[config.mk]
export PLATFORM = ihp-sg13g2
export DESIGN_NAME = pipe_stage_reg
export DESIGN_NICKNAME = d
export VERILOG_FILES = /design/src/rtl/cpu_pipe_pkg.sv /design/src/rtl/pipe_stage_reg.sv
export SDC_FILE = /design/constraint.sdc
export NUM_CORES = 1
export LEC_CHECK = 0
export BUFFER_PORTS_ARGS = -buffer_cell sg13g2_buf_2
export CORE_ASPECT_RATIO = 0.6
export CORE_UTILIZATION = 60
export DETAILED_ROUTE_END_ITERATION = 10
export PLACE_DENSITY = 0.89
export SYNTH_ARGS = -nofsm -noshare
export SYNTH_HDL_FRONTEND = slang
export SYNTH_SLANG_ARGS = --single-unit
[constraint.sdc]
create_clock -name clk -period 2.1 [get_ports clk]
set_input_delay 0.42 -clock clk [delete_from_list [all_inputs] [get_ports clk]]
set_output_delay 0.42 -clock clk [all_outputs]
set_load 0.02 [all_outputs]
[src/rtl/cpu_pipe_pkg.sv]
// rtl/cpu_pipe_pkg.sv - shared constants for the RV32IM pipeline stage registers
package cpu_pipe_pkg;

  localparam logic [1:0] ST_EMPTY = 2'd0;
  localparam logic [1:0] ST_ONE   = 2'd1;
  localparam logic [1:0] ST_FULL  = 2'd2;

  localparam logic [31:0] RV_NOP = 32'h0000_0013;

  localparam int IF_ID_W = 64;

endpackage

[src/rtl/pipe_stage_reg.sv]
// rtl/pipe_stage_reg.sv - valid/ready pipeline stage register with two-entry skid and flush
module pipe_stage_reg
  import cpu_pipe_pkg::*;
#(
  parameter int                DATA_W    = 64,
  parameter logic [DATA_W-1:0] RESET_VAL = '0
) (
  input  logic              clk,
  input  logic              rst,
  input  logic              in_valid,
  output logic              in_ready,
  input  logic [DATA_W-1:0] in_data,
  input  logic              flush,
  output logic              out_valid,
  input  logic              out_ready,
  output logic [DATA_W-1:0] out_data,
  output logic [1:0]        level
);

  logic [1:0]        state_q, state_d;
  logic [DATA_W-1:0] main_q, main_d;
  logic [DATA_W-1:0] skid_q, skid_d;
  logic              accept;
  logic              pop;

  // All outputs come from registered state, so in_ready never sees out_ready.
  assign in_ready  = (state_q != ST_FULL);
  assign out_valid = (state_q != ST_EMPTY);
  assign out_data  = main_q;
  assign level     = state_q;

  assign accept = in_valid & in_ready;
  assign pop    = out_valid & out_ready;

  always_comb begin
    state_d = state_q;
    main_d  = main_q;
    skid_d  = skid_q;
    case (state_q)
      ST_EMPTY: begin
        if (accept) begin
          state_d = ST_ONE;
          main_d  = in_data;
        end
      end
      ST_ONE: begin
        if (accept && pop) begin
          main_d = in_data;
        end else if (accept) begin
          state_d = ST_FULL;
          skid_d  = in_data;
        end else if (pop) begin
          state_d = ST_EMPTY;
        end
      end
      ST_FULL: begin
        if (pop) begin
          state_d = ST_ONE;
          main_d  = skid_q;
        end
      end
      default: state_d = ST_EMPTY;
    endcase
    // Flush drops everything, including a same-cycle accept.
    if (flush) begin
      state_d = ST_EMPTY;
      main_d  = RESET_VAL;
      skid_d  = RESET_VAL;
    end
  end

  always_ff @(posedge clk) begin
    if (!rst) begin
      state_q <= ST_EMPTY;
      main_q  <= RESET_VAL;
      skid_q  <= RESET_VAL;
    end else begin
      state_q <= state_d;
      main_q  <= main_d;
      skid_q  <= skid_d;
    end
  end

endmodule

[ihp-sg13g2_excerpts/config.mk]
# Excerpt of ihp-sg13g2/config.mk
# The design's config.mk overrides what is set with ?=.
export DONT_USE_CELLS += \
sg13g2_lgcp_1 \
sg13g2_sighold \
sg13g2_slgcp_1 \
sg13g2_dfrbp_2
export IO_PLACER_V ?= Metal2
export IO_PLACER_H ?= Metal3
export MIN_ROUTING_LAYER    ?= Metal2
export MAX_ROUTING_LAYER    ?= Metal5
[ihp-sg13g2_excerpts/tech.lef]
# Excerpt of ihp-sg13g2/lef/sg13g2_tech.lef
LAYER Metal2
  TYPE ROUTING ;
  DIRECTION VERTICAL ;
  PITCH 0.48 ;
  WIDTH 0.20 ;
END Metal2
LAYER Metal3
  TYPE ROUTING ;
  DIRECTION HORIZONTAL ;
  PITCH 0.42 ;
  WIDTH 0.20 ;
END Metal3
LAYER Metal4
  TYPE ROUTING ;
  DIRECTION VERTICAL ;
  PITCH 0.48 ;
  WIDTH 0.20 ;
END Metal4
LAYER Metal5
  TYPE ROUTING ;
  DIRECTION HORIZONTAL ;
  PITCH 0.42 ;
  WIDTH 0.20 ;
END Metal5
# Excerpt of ihp-sg13g2/lef/sg13g2_stdcell.lef
SITE CoreSite
  CLASS CORE ;
  SIZE 0.48 BY 3.78 ;
END CoreSite
[ihp-sg13g2_excerpts/setRC.tcl]
# Excerpt of ihp-sg13g2/setRC.tcl
# kohm/um and pF/um, for estimates until the routed wires are extracted.
set_layer_rc -layer Metal2 -resistance 2.53519E-03 -capacitance 1.69121E-04
set_layer_rc -layer Metal3 -resistance 1.54329E-03 -capacitance 1.82832E-04
set_layer_rc -layer Metal4 -resistance 6.31424E-04 -capacitance 1.66454E-04
set_layer_rc -layer Metal5 -resistance 6.84051E-04 -capacitance 8.57431E-05
set_wire_rc -signal -resistance 2.07259E-03 -capacitance 1.73072E-04
set_wire_rc -clock -resistance 2.48603E-03 -capacitance 1.44812E-04
[ihp-sg13g2_excerpts/cells.lib]
/* Parts of the Liberty data used for synthesis and timing (excerpt, values as in the source). It
   holds, for a selection of cell families, the type with the most instances after synthesis of run
   1. Some cells of the worst setup path after layout of run 1 are included. Delay tables are given
   for some arcs of that path, cut to the rows and columns near its slews and loads. Further tables
   are examples, with their first few index points only. Everything else is left out. */
/* ihp-sg13g2/lib/sg13g2_stdcell_typ_1p20V_25C.lib */
library (sg13g2_stdcell_typ_1p20V_25C) {
  delay_model : table_lookup;
  capacitive_load_unit (1,pf);
  leakage_power_unit : "1pW";
  time_unit : "1ns";
  voltage_unit : "1V";
  nom_temperature : 25;
  nom_voltage : 1.2;
  operating_conditions (sg13g2_stdcell_typ_1p20V_25C) {
    process : 1;
    temperature : 25;
    voltage : 1.2;
  }
  lu_table_template (TIMING_DELAY_7x7ds1) {
    variable_1 : input_net_transition;
    variable_2 : total_output_net_capacitance;
  }
  power_lut_template (passive_POWER_7x1ds1) {
    variable_1 : input_transition_time;
  }
  cell (sg13g2_a21oi_1) {
    area : 9.072;
    cell_leakage_power : 114.477;
    pin (Y) {
      direction : "output";
      function : "!((A1*A2)+B1)";
    }
    pin (A1) {
      direction : "input";
      capacitance : 0.00301392;
    }
    pin (A2) {
      direction : "input";
      capacitance : 0.00304949;
    }
    pin (B1) {
      direction : "input";
      capacitance : 0.00287829;
    }
  }
  cell (sg13g2_buf_1) {
    area : 7.2576;
    pin (X) {
      direction : "output";
      function : "A";
      timing () {
        related_pin : "A";
        timing_sense : positive_unate;
        timing_type : combinational;
        cell_rise (TIMING_DELAY_7x7ds1) {
          index_1 ("0.0186, 0.0966");
          index_2 ("0.039, 0.0648, 0.108");
          values ( \
            "0.158891, 0.230819, 0.350969", \
            "0.192875, 0.26469, 0.385024" \
          );
        }
      }
    }
    pin (A) {
      direction : "input";
      capacitance : 0.00226339;
    }
  }
  cell (sg13g2_buf_2) {
    area : 9.072;
    pin (X) {
      direction : "output";
      function : "A";
      timing () {
        related_pin : "A";
        timing_sense : positive_unate;
        timing_type : combinational;
        cell_fall (TIMING_DELAY_7x7ds1) {
          index_1 ("0.0966, 0.174, 0.3294");
          index_2 ("0.001, 0.0468, 0.078");
          values ( \
            "0.0973287, 0.160149, 0.195372", \
            "0.121182, 0.185907, 0.221283", \
            "0.154834, 0.224317, 0.259635" \
          );
        }
      }
    }
    pin (A) {
      direction : "input";
      capacitance : 0.00261926;
    }
  }
  cell (sg13g2_dfrbpq_1) {
    area : 48.9888;
    cell_leakage_power : 510.516;
    pin (Q) {
      direction : "output";
      function : "IQ";
      timing () {
        related_pin : "CLK";
        timing_sense : non_unate;
        timing_type : rising_edge;
        cell_rise (TIMING_DELAY_7x7ds1) {
          index_1 ("0.0186, 0.0966");
          index_2 ("0.001, 0.0234");
          values ( \
            "0.156312, 0.221556", \
            "0.193883, 0.259702" \
          );
        }
      }
    }
    pin (CLK) {
      direction : "input";
      capacitance : 0.00276968;
      internal_power () {
        rise_power (passive_POWER_7x1ds1) {
          index_1 ("0.0186, 0.0966");
          values ( \
            "0.0110468, 0.0106605" \
          );
        }
      }
    }
    pin (D) {
      direction : "input";
      capacitance : 0.00141962;
    }
    pin (RESET_B) {
      direction : "input";
      capacitance : 0.00508666;
    }
    ff (IQ,IQN) {
      clear : "RESET_B'";
      clocked_on : "CLK";
      next_state : "D";
    }
  }
  cell (sg13g2_mux2_1) {
    area : 18.144;
    cell_leakage_power : 246.339;
    pin (X) {
      direction : "output";
      function : "(!S*A0)+(S*A1)";
    }
    pin (A0) {
      direction : "input";
      capacitance : 0.00278055;
    }
    pin (A1) {
      direction : "input";
      capacitance : 0.00288461;
    }
    pin (S) {
      direction : "input";
      capacitance : 0.00505031;
    }
  }
  cell (sg13g2_nand2_1) {
    area : 7.2576;
    cell_leakage_power : 81.2456;
    pin (Y) {
      direction : "output";
      function : "!(A*B)";
    }
    pin (A) {
      direction : "input";
      capacitance : 0.00288593;
    }
    pin (B) {
      direction : "input";
      capacitance : 0.00297812;
    }
  }
  cell (sg13g2_nand2b_1) {
    area : 9.072;
    pin (Y) {
      direction : "output";
      function : "!(!A_N*B)";
      timing () {
        related_pin : "B";
        timing_sense : negative_unate;
        timing_type : combinational;
        cell_fall (TIMING_DELAY_7x7ds1) {
          index_1 ("0.174, 0.3294, 0.6408");
          index_2 ("0.0234, 0.039, 0.0648, 0.108");
          values ( \
            "0.198831, 0.266945, 0.37446, 0.551809", \
            "0.24977, 0.326231, 0.441276, 0.622631", \
            "0.329258, 0.423382, 0.556032, 0.754215" \
          );
        }
      }
    }
    pin (A_N) {
      direction : "input";
      capacitance : 0.00224218;
    }
    pin (B) {
      direction : "input";
      capacitance : 0.00302537;
    }
  }
  cell (sg13g2_nor2_2) {
    area : 10.8864;
    cell_leakage_power : 165.861;
    pin (Y) {
      direction : "output";
      function : "!(A+B)";
    }
    pin (A) {
      direction : "input";
      capacitance : 0.00580332;
    }
    pin (B) {
      direction : "input";
      capacitance : 0.00560432;
    }
  }
}
# Word level (Yosys, flattened, before mapping)
# Index checks and enable logic that the tools add are counted.
[word_totals]
ff_bits = 130
inputBits = 69
out_inout_bits = 68
word_cells = 33
[op_classes]
eq_ne = 8
muxes = 10
bitwise = 4
reduce_logical = 8
[op_table]
columns = ["cell", "n"]
rows = [
  ["64-bit 2-to-1 mux", 3],
  ["64-bit case mux with 3 select lines", 1],
  ["2-bit 2-to-1 mux", 5],
  ["2-bit != test (second input constant)", 5],
  ["4-bit AND reduction", 2],
  ["2-bit case mux with 3 select lines", 1],
  ["3-bit != test (second input constant)", 1],
  ["3-bit AND reduction", 1],
  ["3-bit nonzero test", 1],
  ["1-bit bitwise AND", 2],
  ["2-bit by 1-bit equality test with 1-bit output (second input constant)", 1],
  ["2-bit equality test (second input constant)", 1],
  ["2-bit zero test", 1],
  ["1-bit NOT", 2],
  ["2-bit nonzero test", 1],
  ["2-bit OR reduction", 1],
  ["1-bit logical AND", 1],
]

# Depth between registers and ports, before layout
# Gate-level depths: netlist of run 1.
[depth]
depth_word = 6
depth_mapped = 8
ltp_nobuf = 4

# Worst setup path after synthesis of run 1
# Ideal clock, no wire load.
[synth_timing]
path_type = "input-to-reg"
from = "input port out_ready"
to = "register main_q[58], in the netlist out_data[58]"
setup_ns = 0.128
t_arrival_ns = 1.018
required_time_ns = 1.972
setup_slack_ns = 0.954
stages = 7
path_buffers = 3
cell_sequence = "buf_8 nand2b_2 a22oi_1 buf_8 buf_8 nor2_1 nor3_2"
[synth_between]
elab_chain_len = 4
elab_cells_between_ends = 5
cone_classes = "2 x eq/ne; 1 x bitwise; 2 x reduce/logical"
[synth_lines]
columns = ["element", "line", "text"]
rows = [
  ["start: declaration", "pipe_stage_reg.sv:15", "input logic out_ready,"],
  ["1-bit bitwise AND (*)", "pipe_stage_reg.sv:33", "assign pop = out_valid & out_ready;"],
  ["1-bit logical AND", "pipe_stage_reg.sv:47", "if (accept && pop) begin"],
  ["2-bit != test (no line)", "n/a", ""],
  ["4-bit AND reduction (no line) (*)", "n/a", ""],
  ["end signal: assignment", "pipe_stage_reg.sv:79", "main_q <= main_d;"],
  ["end: declaration", "pipe_stage_reg.sv:21", "logic [DATA_W-1:0] main_q, main_d;"],
]
# Every way passes the cells marked *; elsewhere a longest branch is shown, timed or not.
# A chain may end at the register's enable or synchronous reset.

# Worst setup path after layout of run 1
[layout_timing]
from = "register state_q[1], in the netlist level[1]"
to = "output port in_ready"
[layout_between]
elab_chain_len = 1
[layout_lines]
columns = ["element", "line", "text"]
rows = [
  ["start: declaration", "pipe_stage_reg.sv:20", "logic [1:0] state_q, state_d;"],
  ["start signal: assignment", "pipe_stage_reg.sv:78", "state_q <= state_d;"],
  ["2-bit != test", "pipe_stage_reg.sv:27", "assign in_ready = (state_q != ST_FULL);"],
  ["end: declaration", "pipe_stage_reg.sv:11", "output logic in_ready,"],
]
# No other way between the ends.

# The excerpt's cells in the synthesized netlist of run 1
[synth_cell_usage]
columns = ["lib_cell", "n", "total_area_um2"]
rows = [
  ["nand2_1", 131, 950.7],
  ["dfrbpq_1", 130, 6368.5],
  ["nor2_2", 99, 1077.8],
  ["a21oi_1", 67, 607.8],
  ["mux2_1", 64, 1161.2],
  ["buf_1", 12, 87.1],
  ["buf_2", 3, 27.2],
  ["nand2b_1", 3, 27.2],
  ["types not in the excerpt (14)", 146, 2460.3],
  ["total", 655, 12767.9],
]

# Worst setup path after layout of run 1, arc by arc
# Loads are pin plus wire capacitance. Wire resistance can move a delay away from a plain table lookup.
[layout_path_start]
path_type = "reg-to-output"
launch_clk_at_ns = 0.3619
[layout_path_arcs]
columns = ["lib_cell", "pins", "edge_in_out", "input_wire_delay_ns", "in_slew_ns", "load_cap_pF", "arc_delay_ns", "t_out_ns"]
rows = [
  ["dfrbpq_1", "CLK->Q", "rise->rise", 0.0000, 0.0234, 0.0077, 0.1781, 0.5400],
  ["buf_1", "A->X", "rise->rise", 0.0000, 0.0413, 0.0416, 0.1756, 0.7156],
  ["nand2b_1", "B->Y", "rise->fall", 0.0004, 0.1746, 0.0450, 0.2918, 1.0078],
  ["buf_2", "A->X", "fall->fall", 0.0004, 0.2686, 0.0278, 0.1806, 1.1889],
]
[layout_capture]
t_arrival_ns = 1.1898
required_time_ns = 1.6800
setup_slack_ns = 0.4902

==> results of run 1 <==
-- worst min path at each step --
stage	slack, ps	cells past startpoint	endpoint
after global placement	280	2	skid_q[39]$_SDFFE_PP0P_
final	230	3	skid_q[43]$_SDFFE_PP0P_
after floorplan	280	2	skid_q[0]$_SDFFE_PP0P_
after CTS	210	3	skid_q[43]$_SDFFE_PP0P_
after detailed placement	290	2	skid_q[8]$_SDFFE_PP0P_
after global routing	210	3	skid_q[43]$_SDFFE_PP0P_
-- cell families after synthesis --
kind of cell / after synthesis
muxes: 64
AOI/OAI and AO/OA: 70
other: 1
DFF: 130
and+or+nand+nor: 336
buffers and inverters: 54
-- metrics by stage --
| stage | total power [mW] | hold slack (ps) | util |
|---|---|---|---|
| finish | 7.08 | 231 | 0.773 |
| global route | 7.29 | 205 | 0.773 |
| CTS | 7.09 | 207 | 0.773 |
| detailed placement | 3.94 | 290 | 0.699 |
| global placement | 3.93 | 283 | 0.699 |
| floorplan | 3.83 | 277 | - |
-- cell type report --
type	count	area, sq um	share of cell area
Timing Repair Buffer	214	1880	0.118
Clock buffer	49	1500	0.0946
Multi-Input combinational cell	470	5190	0.326
Sequential cell	130	6370	0.401
Tie cell	130	943	0.0594
Clock inverter	2	10.9	0.000685
-- flip-flops by register name, indices dropped and copies added (netlist names) --
signal and count:
out_data 64, skid_q 64, level 2
-- worst register-to-register path, stage by stage (launching register included) --
cell      delay, ps
dfrbpq_1        180
buf_1           180
nand2b_1        290
buf_1           210
buf_1           230
mux2_1          180
nor2_1           30
nor3_1          110
-- layer usage --
layer,global-route usage,wire (microns),vias to the layer above
Metal1,-,-,2820
Metal2,0.257,13200,2364
Metal3,0.156,10600,80
Metal4,0,467,0
Metal5,0,0,-
-- power breakdown --
part / total, mW / switching, mW / internal [mW]
registers: 3.46 / 0.0259 / 3.43
logic: 0.460 / 0.274 / 0.186
clock network: 3.16 / 0.904 / 2.26
total: 7.08 / 1.20 / 5.88
-- placed cells by master (no fill, tap or decap), drive strengths merged --
cell type	instances
buf	263
nand2	131
dfrbpq	130
tiehi	130
nor2	129
a21oi	67
mux2	64
nor3	64
nand2b	5
or2	3
nor2b	3
o21ai	2
inv	2
nand3b	1
a22oi	1
==> results.yml, run 1 <==
floorplan:
  die_h_microns: 148
  rows: 29
  die_area_sq_um: 33100
  dieWidth_microns: 223
  start_util: 0.621
  core_area_sq_um: 20600
  num_io_pins: 137
  tap_cells: 0
synthesis:
  synth_top_area_cell: "dfrbpq_1"
  synth-compound-area-share: 0.0499
  syn_area_sq_um: 12800
  yosys-top-cells-count: "nand2_1, dfrbpq_1, nor2_2"
  avgSynthCellArea_sq_um: 19.5
  synthFlopType: "dfrbpq_1"
  synth.area.top_cells: "dfrbpq_1, mux2_1, nor2_2"
  synth.area.mux_share: 0.0909
  seq_area_frac_synth: 0.499
  yosys.area_share.simple: 0.265
  synth_comb_area_leader: "simple AND/OR/NAND/NOR gates"
  ys_warn_count: 1
  yosys.area.top_type_share: 0.499
  synth_xor_area_frac: 0
  synth-seq-cells: 130
  synth_cells: 655
  yosysUniqueCellTypes: 22
  yosysMostFrequentCell: "nand2_1"
setup_path:
  crit_chain: "buf_1 > nand2b_1 > buf_2"
  reg2reg_depth: 7
  max_stage_delay_ps: 290
  rr_endpoint: "out_data[35]$_SDFFE_PP0P_"
  critPathKind: "reg2out"
  required_ps: 1680
  r2r_slack_ps: 550
  crit_end: "in_ready"
  end_kind: "output pin"
  cp-start-kind: "register"
  slowest_stage: "nand2b_1"
  cp_top_family: "buffers and inverters"
  cp_num_buf_inv: 2
  crit_arrival_ps: 1190
  cp_max_fo: 8
  r2r_start: "level[1]$_SDFFE_PP0P_"
  startpoint: "level[1]$_SDFFE_PP0P_"
  cp_num_cells: 3
detailed_routing:
  wirelength_microns: 24300
  vias_per_cell: 5.29
  dr.first_iter.drc_count: 278
  final_antenna_net_count: 0
  vias: 5264
  drt_pass1_iterations: 4
  wl_per_cell_microns: 24.4
  drc_errors: 0
power:
  leakagePower_nw: 412
  power_per_cell_area_nw_per_um2: 445
  vdd_ir_drop_max_mv: 6.37
clock_tree:
  clk_pin_slew_ps: 20
  clkLatencyLatePin_ps: 360
  cts-root-buf: "buf_8"
  hold_buffers: 0
  post-cts-setup-buffer-count: 0
  cts-buffers-inserted: 49
  cts-htree-levels: 5
  cts_tree: "built"
  cts_resized: 0
  cts_buffer_depth: 3
  cts_sinks: 130
timing:
  finalClockSkew_ps: 6.18
  period_minus_slack_ps: 1610
  timing.final.crit_share: 0.767
  finalSetupTns_ps: 0
  max_freq_ghz: 0.621
  rsz0062_at_grt: "false"
  final_max_slew_viol_count: 0
  hold_viol_final: 0
  drv_fanout: 1
  maxSlewHeadroom: 0.852
  tightest_slew_ps: 370
  finalSetupViolCount: 0
  timing.final.ws_setup_ps: 490
hold_path:
  min_path_type: "in2reg"
  min_from: "in_data[43]"
grt:
  grt_overflow: 0
  grt_use_total: 0.100
  grt_max_degree: 17
  grt_pass1_wl_microns: 38600
  grt_pass1_vias: 5762
  antenna_found_initial: 0
cells_and_area:
  layout-drive-gt1-share: 0.364
  stdcell_count: 995
  nets: 1064
  fin_area_sq_um: 15900
  synthToLayoutAreaGrowth_pct: 24.5
  diodes: 0
  fill_cells: 839
placement:
  portBuffers: 136
  hpwl_microns: 18400
  placed_area_sq_um: 14400
  dp_cells: 944
  gp_congestion: 0.524
  place_ws_ps: 449
status:
  outcome: "complete, but fails checks"
  violations: "max-fanout violations"
flow_run:
  drv_cap: 0
(Power assumes the default switching activity.)
==> inputs of run 2 (changes only) <==
--- a/config.mk
+++ b/config.mk
@@ -5,11 +5,12 @@
 export SDC_FILE = /design/constraint.sdc
 export NUM_CORES = 1
 export LEC_CHECK = 0
+export ABC_AREA = 1
 export BUFFER_PORTS_ARGS = -buffer_cell sg13g2_buf_2
 export CORE_ASPECT_RATIO = 0.6
-export CORE_UTILIZATION = 60
+export CORE_UTILIZATION = 51
 export DETAILED_ROUTE_END_ITERATION = 10
-export PLACE_DENSITY = 0.89
+export PLACE_DENSITY = 0.8
 export SYNTH_ARGS = -nofsm -noshare
 export SYNTH_HDL_FRONTEND = slang
 export SYNTH_SLANG_ARGS = --single-unit
==> constraint.sdc (replaced) <==
create_clock -name clk -period 1.4 [get_ports clk]
set_input_delay 0.28 -clock clk [delete_from_list [all_inputs] [get_ports clk]]
set_output_delay 0.28 -clock clk [all_outputs]
set_load 0.02 [all_outputs]
==> results.yml, run 2 <==
grt:
  grt_use_metal2: 0.221
  grt-busiest-layer: "Metal2"
  grt_overflow: 0
  grt_use_total: 0.0877
  grt.metal3_usage: 0.138
  grt_pass1_wl_microns: 40200
  grt_pass1_vias: 6389
  antenna_found_initial: 0
  grt_max_degree: 17
  metal4_usage: 0
cells_and_area:
  layout-drive-gt1-share: 0.195
  layout_common_cells: "nand2_1, buf_2, inv_1, nor2_1, tiehi"
  fin_util: 0.667
  synthToLayoutAreaGrowth_pct: 27.8
  final_common_cell: "nand2_1"
  diodes: 0
  nets: 1346
clock_tree:
  clkLatencyLatePin_ps: 360
  cts-root-buf: "buf_8"
  cts-htree-levels: 5
  cts_buffer_depth: 3
  cts_sinks: 130
  cts-buffers-inserted: 49
  clk_pin_slew_ps: 20
  cts_tree: "built"
synthesis:
  yosysMostFrequentCell: "nand2_1"
  ys_warn_count: 1
  yosys.area.top_type_share: 0.491
  synth.area.top_cells: "dfrbpq_1, nand2_1, nor2b_1"
  avgSynthCellArea_sq_um: 14.1
  seq_area_frac_synth: 0.491
  synth_cells: 917
  synth_top_area_cell: "dfrbpq_1"
  syn_area_sq_um: 13000
  yosys-top-cells-count: "nand2_1, nor2_1, dfrbpq_1, inv_1, nor2b_1"
  yosysUniqueCellTypes: 18
  synth-seq-cells: 130
  synthFlopType: "dfrbpq_1"
hold_path:
  whs_path_depth: 3
  holdPathEnd: "skid_q[54]$_SDFFE_PP0P_"
  min_path_type: "in2reg"
  min_from: "in_data[54]"
power:
  vdd_ir_drop_max_mv: 20.6
  leakagePower_nw: 614
  power_per_cell_area_nw_per_um2: 643
timing:
  finalSetupTns_ps: 0
  maxSlewHeadroom: 0.906
  timing.final.crit_share: 0.932
  tightest_slew_ps: 236
  finalClockSkew_ps: 8.19
  rsz0062_at_grt: "false"
  final_max_slew_viol_count: 0
  timing.final.ws_setup_ps: 94.7
  drv_fanout: 1
  hold_viol_final: 0
  max_freq_ghz: 0.766
  finalSetupViolCount: 0
  period_minus_slack_ps: 1310
placement:
  hpwl_microns: 19300
  portBuffers: 136
  place_ws_ps: 147
  gp_congestion: 0.516
setup_path:
  end_kind: "output pin"
  r2r_slack_ps: 200
  crit_arrival_ps: 1030
  r2r_start: "level[1]$_SDFFE_PP0P_"
  cp_max_fo: 7
  rr_endpoint: "out_data[23]$_SDFFE_PP0P_"
  required_ps: 1120
  critPathKind: "reg2out"
  reg2reg_depth: 8
  cp-start-kind: "register"
detailed_routing:
  drc_errors: 0
  vias: 6126
  drt_pass1_iterations: 4
  dr.first_iter.drc_count: 245
  wirelength_microns: 24700
  wl_per_cell_microns: 19.3
  vias_per_cell: 4.80
  final_antenna_net_count: 0
floorplan:
  tap_cells: 0
  num_io_pins: 137
  die_h_microns: 159
  core_area_sq_um: 24900
  dieWidth_microns: 241
  start_util: 0.522
  die_area_sq_um: 38200
  rows: 32
flow_run:
  drv_cap: 0
status:
  outcome: "complete, but fails checks"
  violations: "max-fanout violations"
## run 2: timing repair
action	4_1_cts	5_1_grt
setup buffers	0	0
gates resized for setup	3	2
setup endpoints to repair	1	1
hold buffers	0	0
## run 2: worst max-delay path by stage
stage,to,slack [ps],cells past startpoint,startpoint
2_1_floorplan,out_data[0]$_SDFFE_PP0P_,400,9,level[0]$_SDFFE_PP0P_
3_3_place_gp,out_data[3]$_SDFFE_PP0P_,180,8,level[1]$_SDFFE_PP0P_
3_5_place_dp,out_data[3]$_SDFFE_PP0P_,150,8,level[1]$_SDFFE_PP0P_
4_1_cts,in_ready,30,5,level[0]$_SDFFE_PP0P_
5_1_grt,in_ready,10,5,level[0]$_SDFFE_PP0P_
6_report,in_ready,90,5,level[0]$_SDFFE_PP0P_
## run 2: kinds of logic (layout without fill, tap and decap cells)
group	Yosys count	after routing	share of synthesized area
simple gates	465	465	0.288
buf+inv	189	420	0.127
other cells	1	130	0.000560
flops	130	130	0.491
compound gates	132	132	0.0928
## run 2: final cells by class
type,count,area [sq um]
inverter,132,729
multi-input combinational,597,4940
fill,1298,8270
clock buffer,49,1500
sequential,130,6370
clock inverter,2,10.9
tie,130,943
timing repair buffer,237,2080
## run 2: where the power goes
part / switching [mW] / internal [mW] / total (mW)
Sequential: 0.0318 / 5.16 / 5.19
Combinational: 0.410 / 0.306 / 0.716
Clock: 1.36 / 3.38 / 4.74
Total: 1.80 / 8.85 / 10.7
## run 2: critical path, stage by stage (launching register included)
cell	delay [ps]
dfrbpq_2	220
inv_4	50
nand2_2	50
buf_4	120
buf_4	120
buf_2	110
## run 2: stage by stage
step                      power (mW)  area (sq um)  cells  hold slack [ps]
after floorplan                 5.73         13900   1046              269
after global placement          5.92         15000   1225              281
after detailed placement        5.94         15000   1226              282
after CTS                       10.7         16600   1277             99.7
after global routing            11.0         16600   1277              102
final                           10.7         16600   1277              126
## run 2: layer usage
layer | vias up | share of wire | routed length, microns
Metal1 | 3442 | - | -
Metal2 | 2610 | 0.56 | 13700
Metal3 | 74 | 0.43 | 10600
Metal4 | 0 | 0.014 | 351
Metal5 | - | 0 | 0
==> inputs of run 3 (changes only) <==
--- a/config.mk
+++ b/config.mk
@@ -7,7 +7,6 @@
 export LEC_CHECK = 0
 export ABC_AREA = 1
 export BUFFER_PORTS_ARGS = -buffer_cell sg13g2_buf_2
-export CORE_ASPECT_RATIO = 0.6
 export CORE_UTILIZATION = 51
 export DETAILED_ROUTE_END_ITERATION = 10
 export PLACE_DENSITY = 0.8
==> constraint.sdc (replaced) <==
create_clock -name clk -period 1.14 [get_ports clk]
set_input_delay 0.228 -clock clk [delete_from_list [all_inputs] [get_ports clk]]
set_output_delay 0.228 -clock clk [all_outputs]
set_load 0.02 [all_outputs]
==> results.yml, run 3 (synthesis gave the netlist of run 2 again) <==
detailed_routing:
  vias: 6172
  vias_per_cell: 4.76
  wl_metal3_microns: 10100
  final_antenna_net_count: 0
  drc_errors: 0
  wirelength_microns: 25000
  drt_pass1_iterations: 5
  dr.first_iter.drc_count: 323
  wl_per_cell_microns: 19.2
  route.metal4.wl_microns: 594
  wirelength_metal2_microns: 14200
grt:
  grt_pass1_vias: 6342
  grt_use_total: 0.0893
  antenna_found_initial: 0
  grt_overflow: 0
  grt_pass1_wl_microns: 39900
  grt_max_degree: 17
floorplan:
  core_area_sq_um: 24600
  die_h_microns: 194
  start_util: 0.527
  num_io_pins: 137
  die_area_sq_um: 37800
  tap_cells: 0
  dieWidth_microns: 194
  rows: 41
clock_tree:
  cts-root-buf: "buf_8"
  clk_pin_slew_ps: 30
  cts-htree-levels: 5
  cts_buffer_depth: 3
  cts-buffers-inserted: 49
  cts_tree: "built"
  cts_sinks: 130
  clkLatencyLatePin_ps: 370
setup_path:
  required_ps: 1380
  crit_arrival_ps: 1370
  end_kind: "register"
  cp_max_fo: 8
  cp_num_buf_inv: 4
  cp_top_family: "buffers and inverters"
  max_stage_delay_ps: 200
  r2r_slack_ps: 9
  slowest_stage: "dfrbpq_2"
  crit_chain: "buf_1 > nor2_2 > nor2_1 > nor2_2 > buf_8 > buf_8 > buf_4 > nand2_1 > nor2b_1"
  cp-start-kind: "register"
  critPathKind: "reg2reg"
cells_and_area:
  layout_common_cells: "buf_2, nand2_1, inv_1"
  synthToLayoutAreaGrowth_pct: 32.3
  final_common_cell: "buf_2"
  fin_area_sq_um: 17100
  fin_util: 0.696
  nets: 1367
  layout-drive-gt1-share: 0.229
  fill_cells: 1230
  diodes: 0
  stdcell_count: 1298
status:
  outcome: "complete, but fails checks"
  violations: "max-fanout violations"
placement:
  gp_congestion: 0.536
  placed_area_sq_um: 15300
  hpwl_microns: 18900
  portBuffers: 136
  place_ws_ps: 4.19
  dp_cells: 1235
timing:
  finalSetupViolCount: 0
  timing.final.ws_setup_ps: 8.71
  rsz0062_at_grt: "true"
  final_max_slew_viol_count: 0
  max_freq_ghz: 0.884
  maxSlewHeadroom: 0.930
  finalClockSkew_ps: 3.97
  timing.final.crit_share: 0.992
  tightest_slew_ps: 175
  finalSetupTns_ps: 0
  period_minus_slack_ps: 1130
  hold_viol_final: 0
  holdWs_ps: 72.8
  drv_fanout: 1
hold_path:
  min_path_type: "in2reg"
power:
  finalPower_mw: 13.2
  power_per_cell_area_nw_per_um2: 767
  leakagePower_nw: 584
  vdd_ir_drop_max_mv: 49.2
flow_run:
  drv_cap: 0
## run 3: cell types whose count changed in the layout (fill, tap and decap cells not counted), moves of 2 or more
cell / change
buf_8: +14
buf_16: +2
nand2_2: +2
nand2_1: -2
buf_4: +9
buf_1: -23
buf_2: +19
## run 3: worst paths after layout
| path | start | cells past startpoint | endpoint |
|---|---|---|---|
| min | in_data[30] | 3 | skid_q[30]$_SDFFE_PP0P_ |
| max | level[0]$_SDFFE_PP0P_ | 9 | out_data[49]$_SDFFE_PP0P_ |
| min reg2reg | skid_q[11]$_SDFFE_PP0P_ | 2 | skid_q[11]$_SDFFE_PP0P_ |
| max reg2reg | level[0]$_SDFFE_PP0P_ | 9 | out_data[49]$_SDFFE_PP0P_ |
## run 3: power by group
part	switching (mW)	total, mW	internal [mW]
sequential	0.0352	6.38	6.34
clock	1.67	5.82	4.16
combinational	0.521	0.961	0.440
total	2.22	13.2	10.9
## run 3: final cells by class
| class | count | area [sq um] | share of cell area |
|---|---|---|---|
| flip-flops and latches | 130 | 6370 | 0.372 |
| multi-input cells | 597 | 4950 | 0.289 |
| repair buffers | 258 | 2640 | 0.154 |
| clock buffers | 49 | 1500 | 0.0877 |
| tie cells | 130 | 943 | 0.0550 |
| inverters | 132 | 729 | 0.0425 |
| clock inverters | 2 | 10.9 | 0.000635 |
## run 3: what timing repair did
item,4_1_cts,5_1_grt
endpoints found under the setup margin,1,87
hold endpoints to repair,0,0
setup buffers,6,6
pin swaps,0,3
hold buffers,0,0
resized for setup,8,34
## run 3: worst register-to-register path, stage by stage, from the launching register on
cell and delay [ps]:
dfrbpq_2 200, buf_1 140, nor2_2 80, nor2_1 110
nor2_2 70, buf_8 90, buf_8 90, buf_4 90
nand2_1 40, nor2b_1 100
## run 3: metal layers
layer	up-vias	track usage	part of all wire
Metal1	3485	-	-
Metal2	2596	0.238	0.57
Metal3	89	0.132	0.41
Metal4	2	0	0.024
Metal5	-	0	0.00064
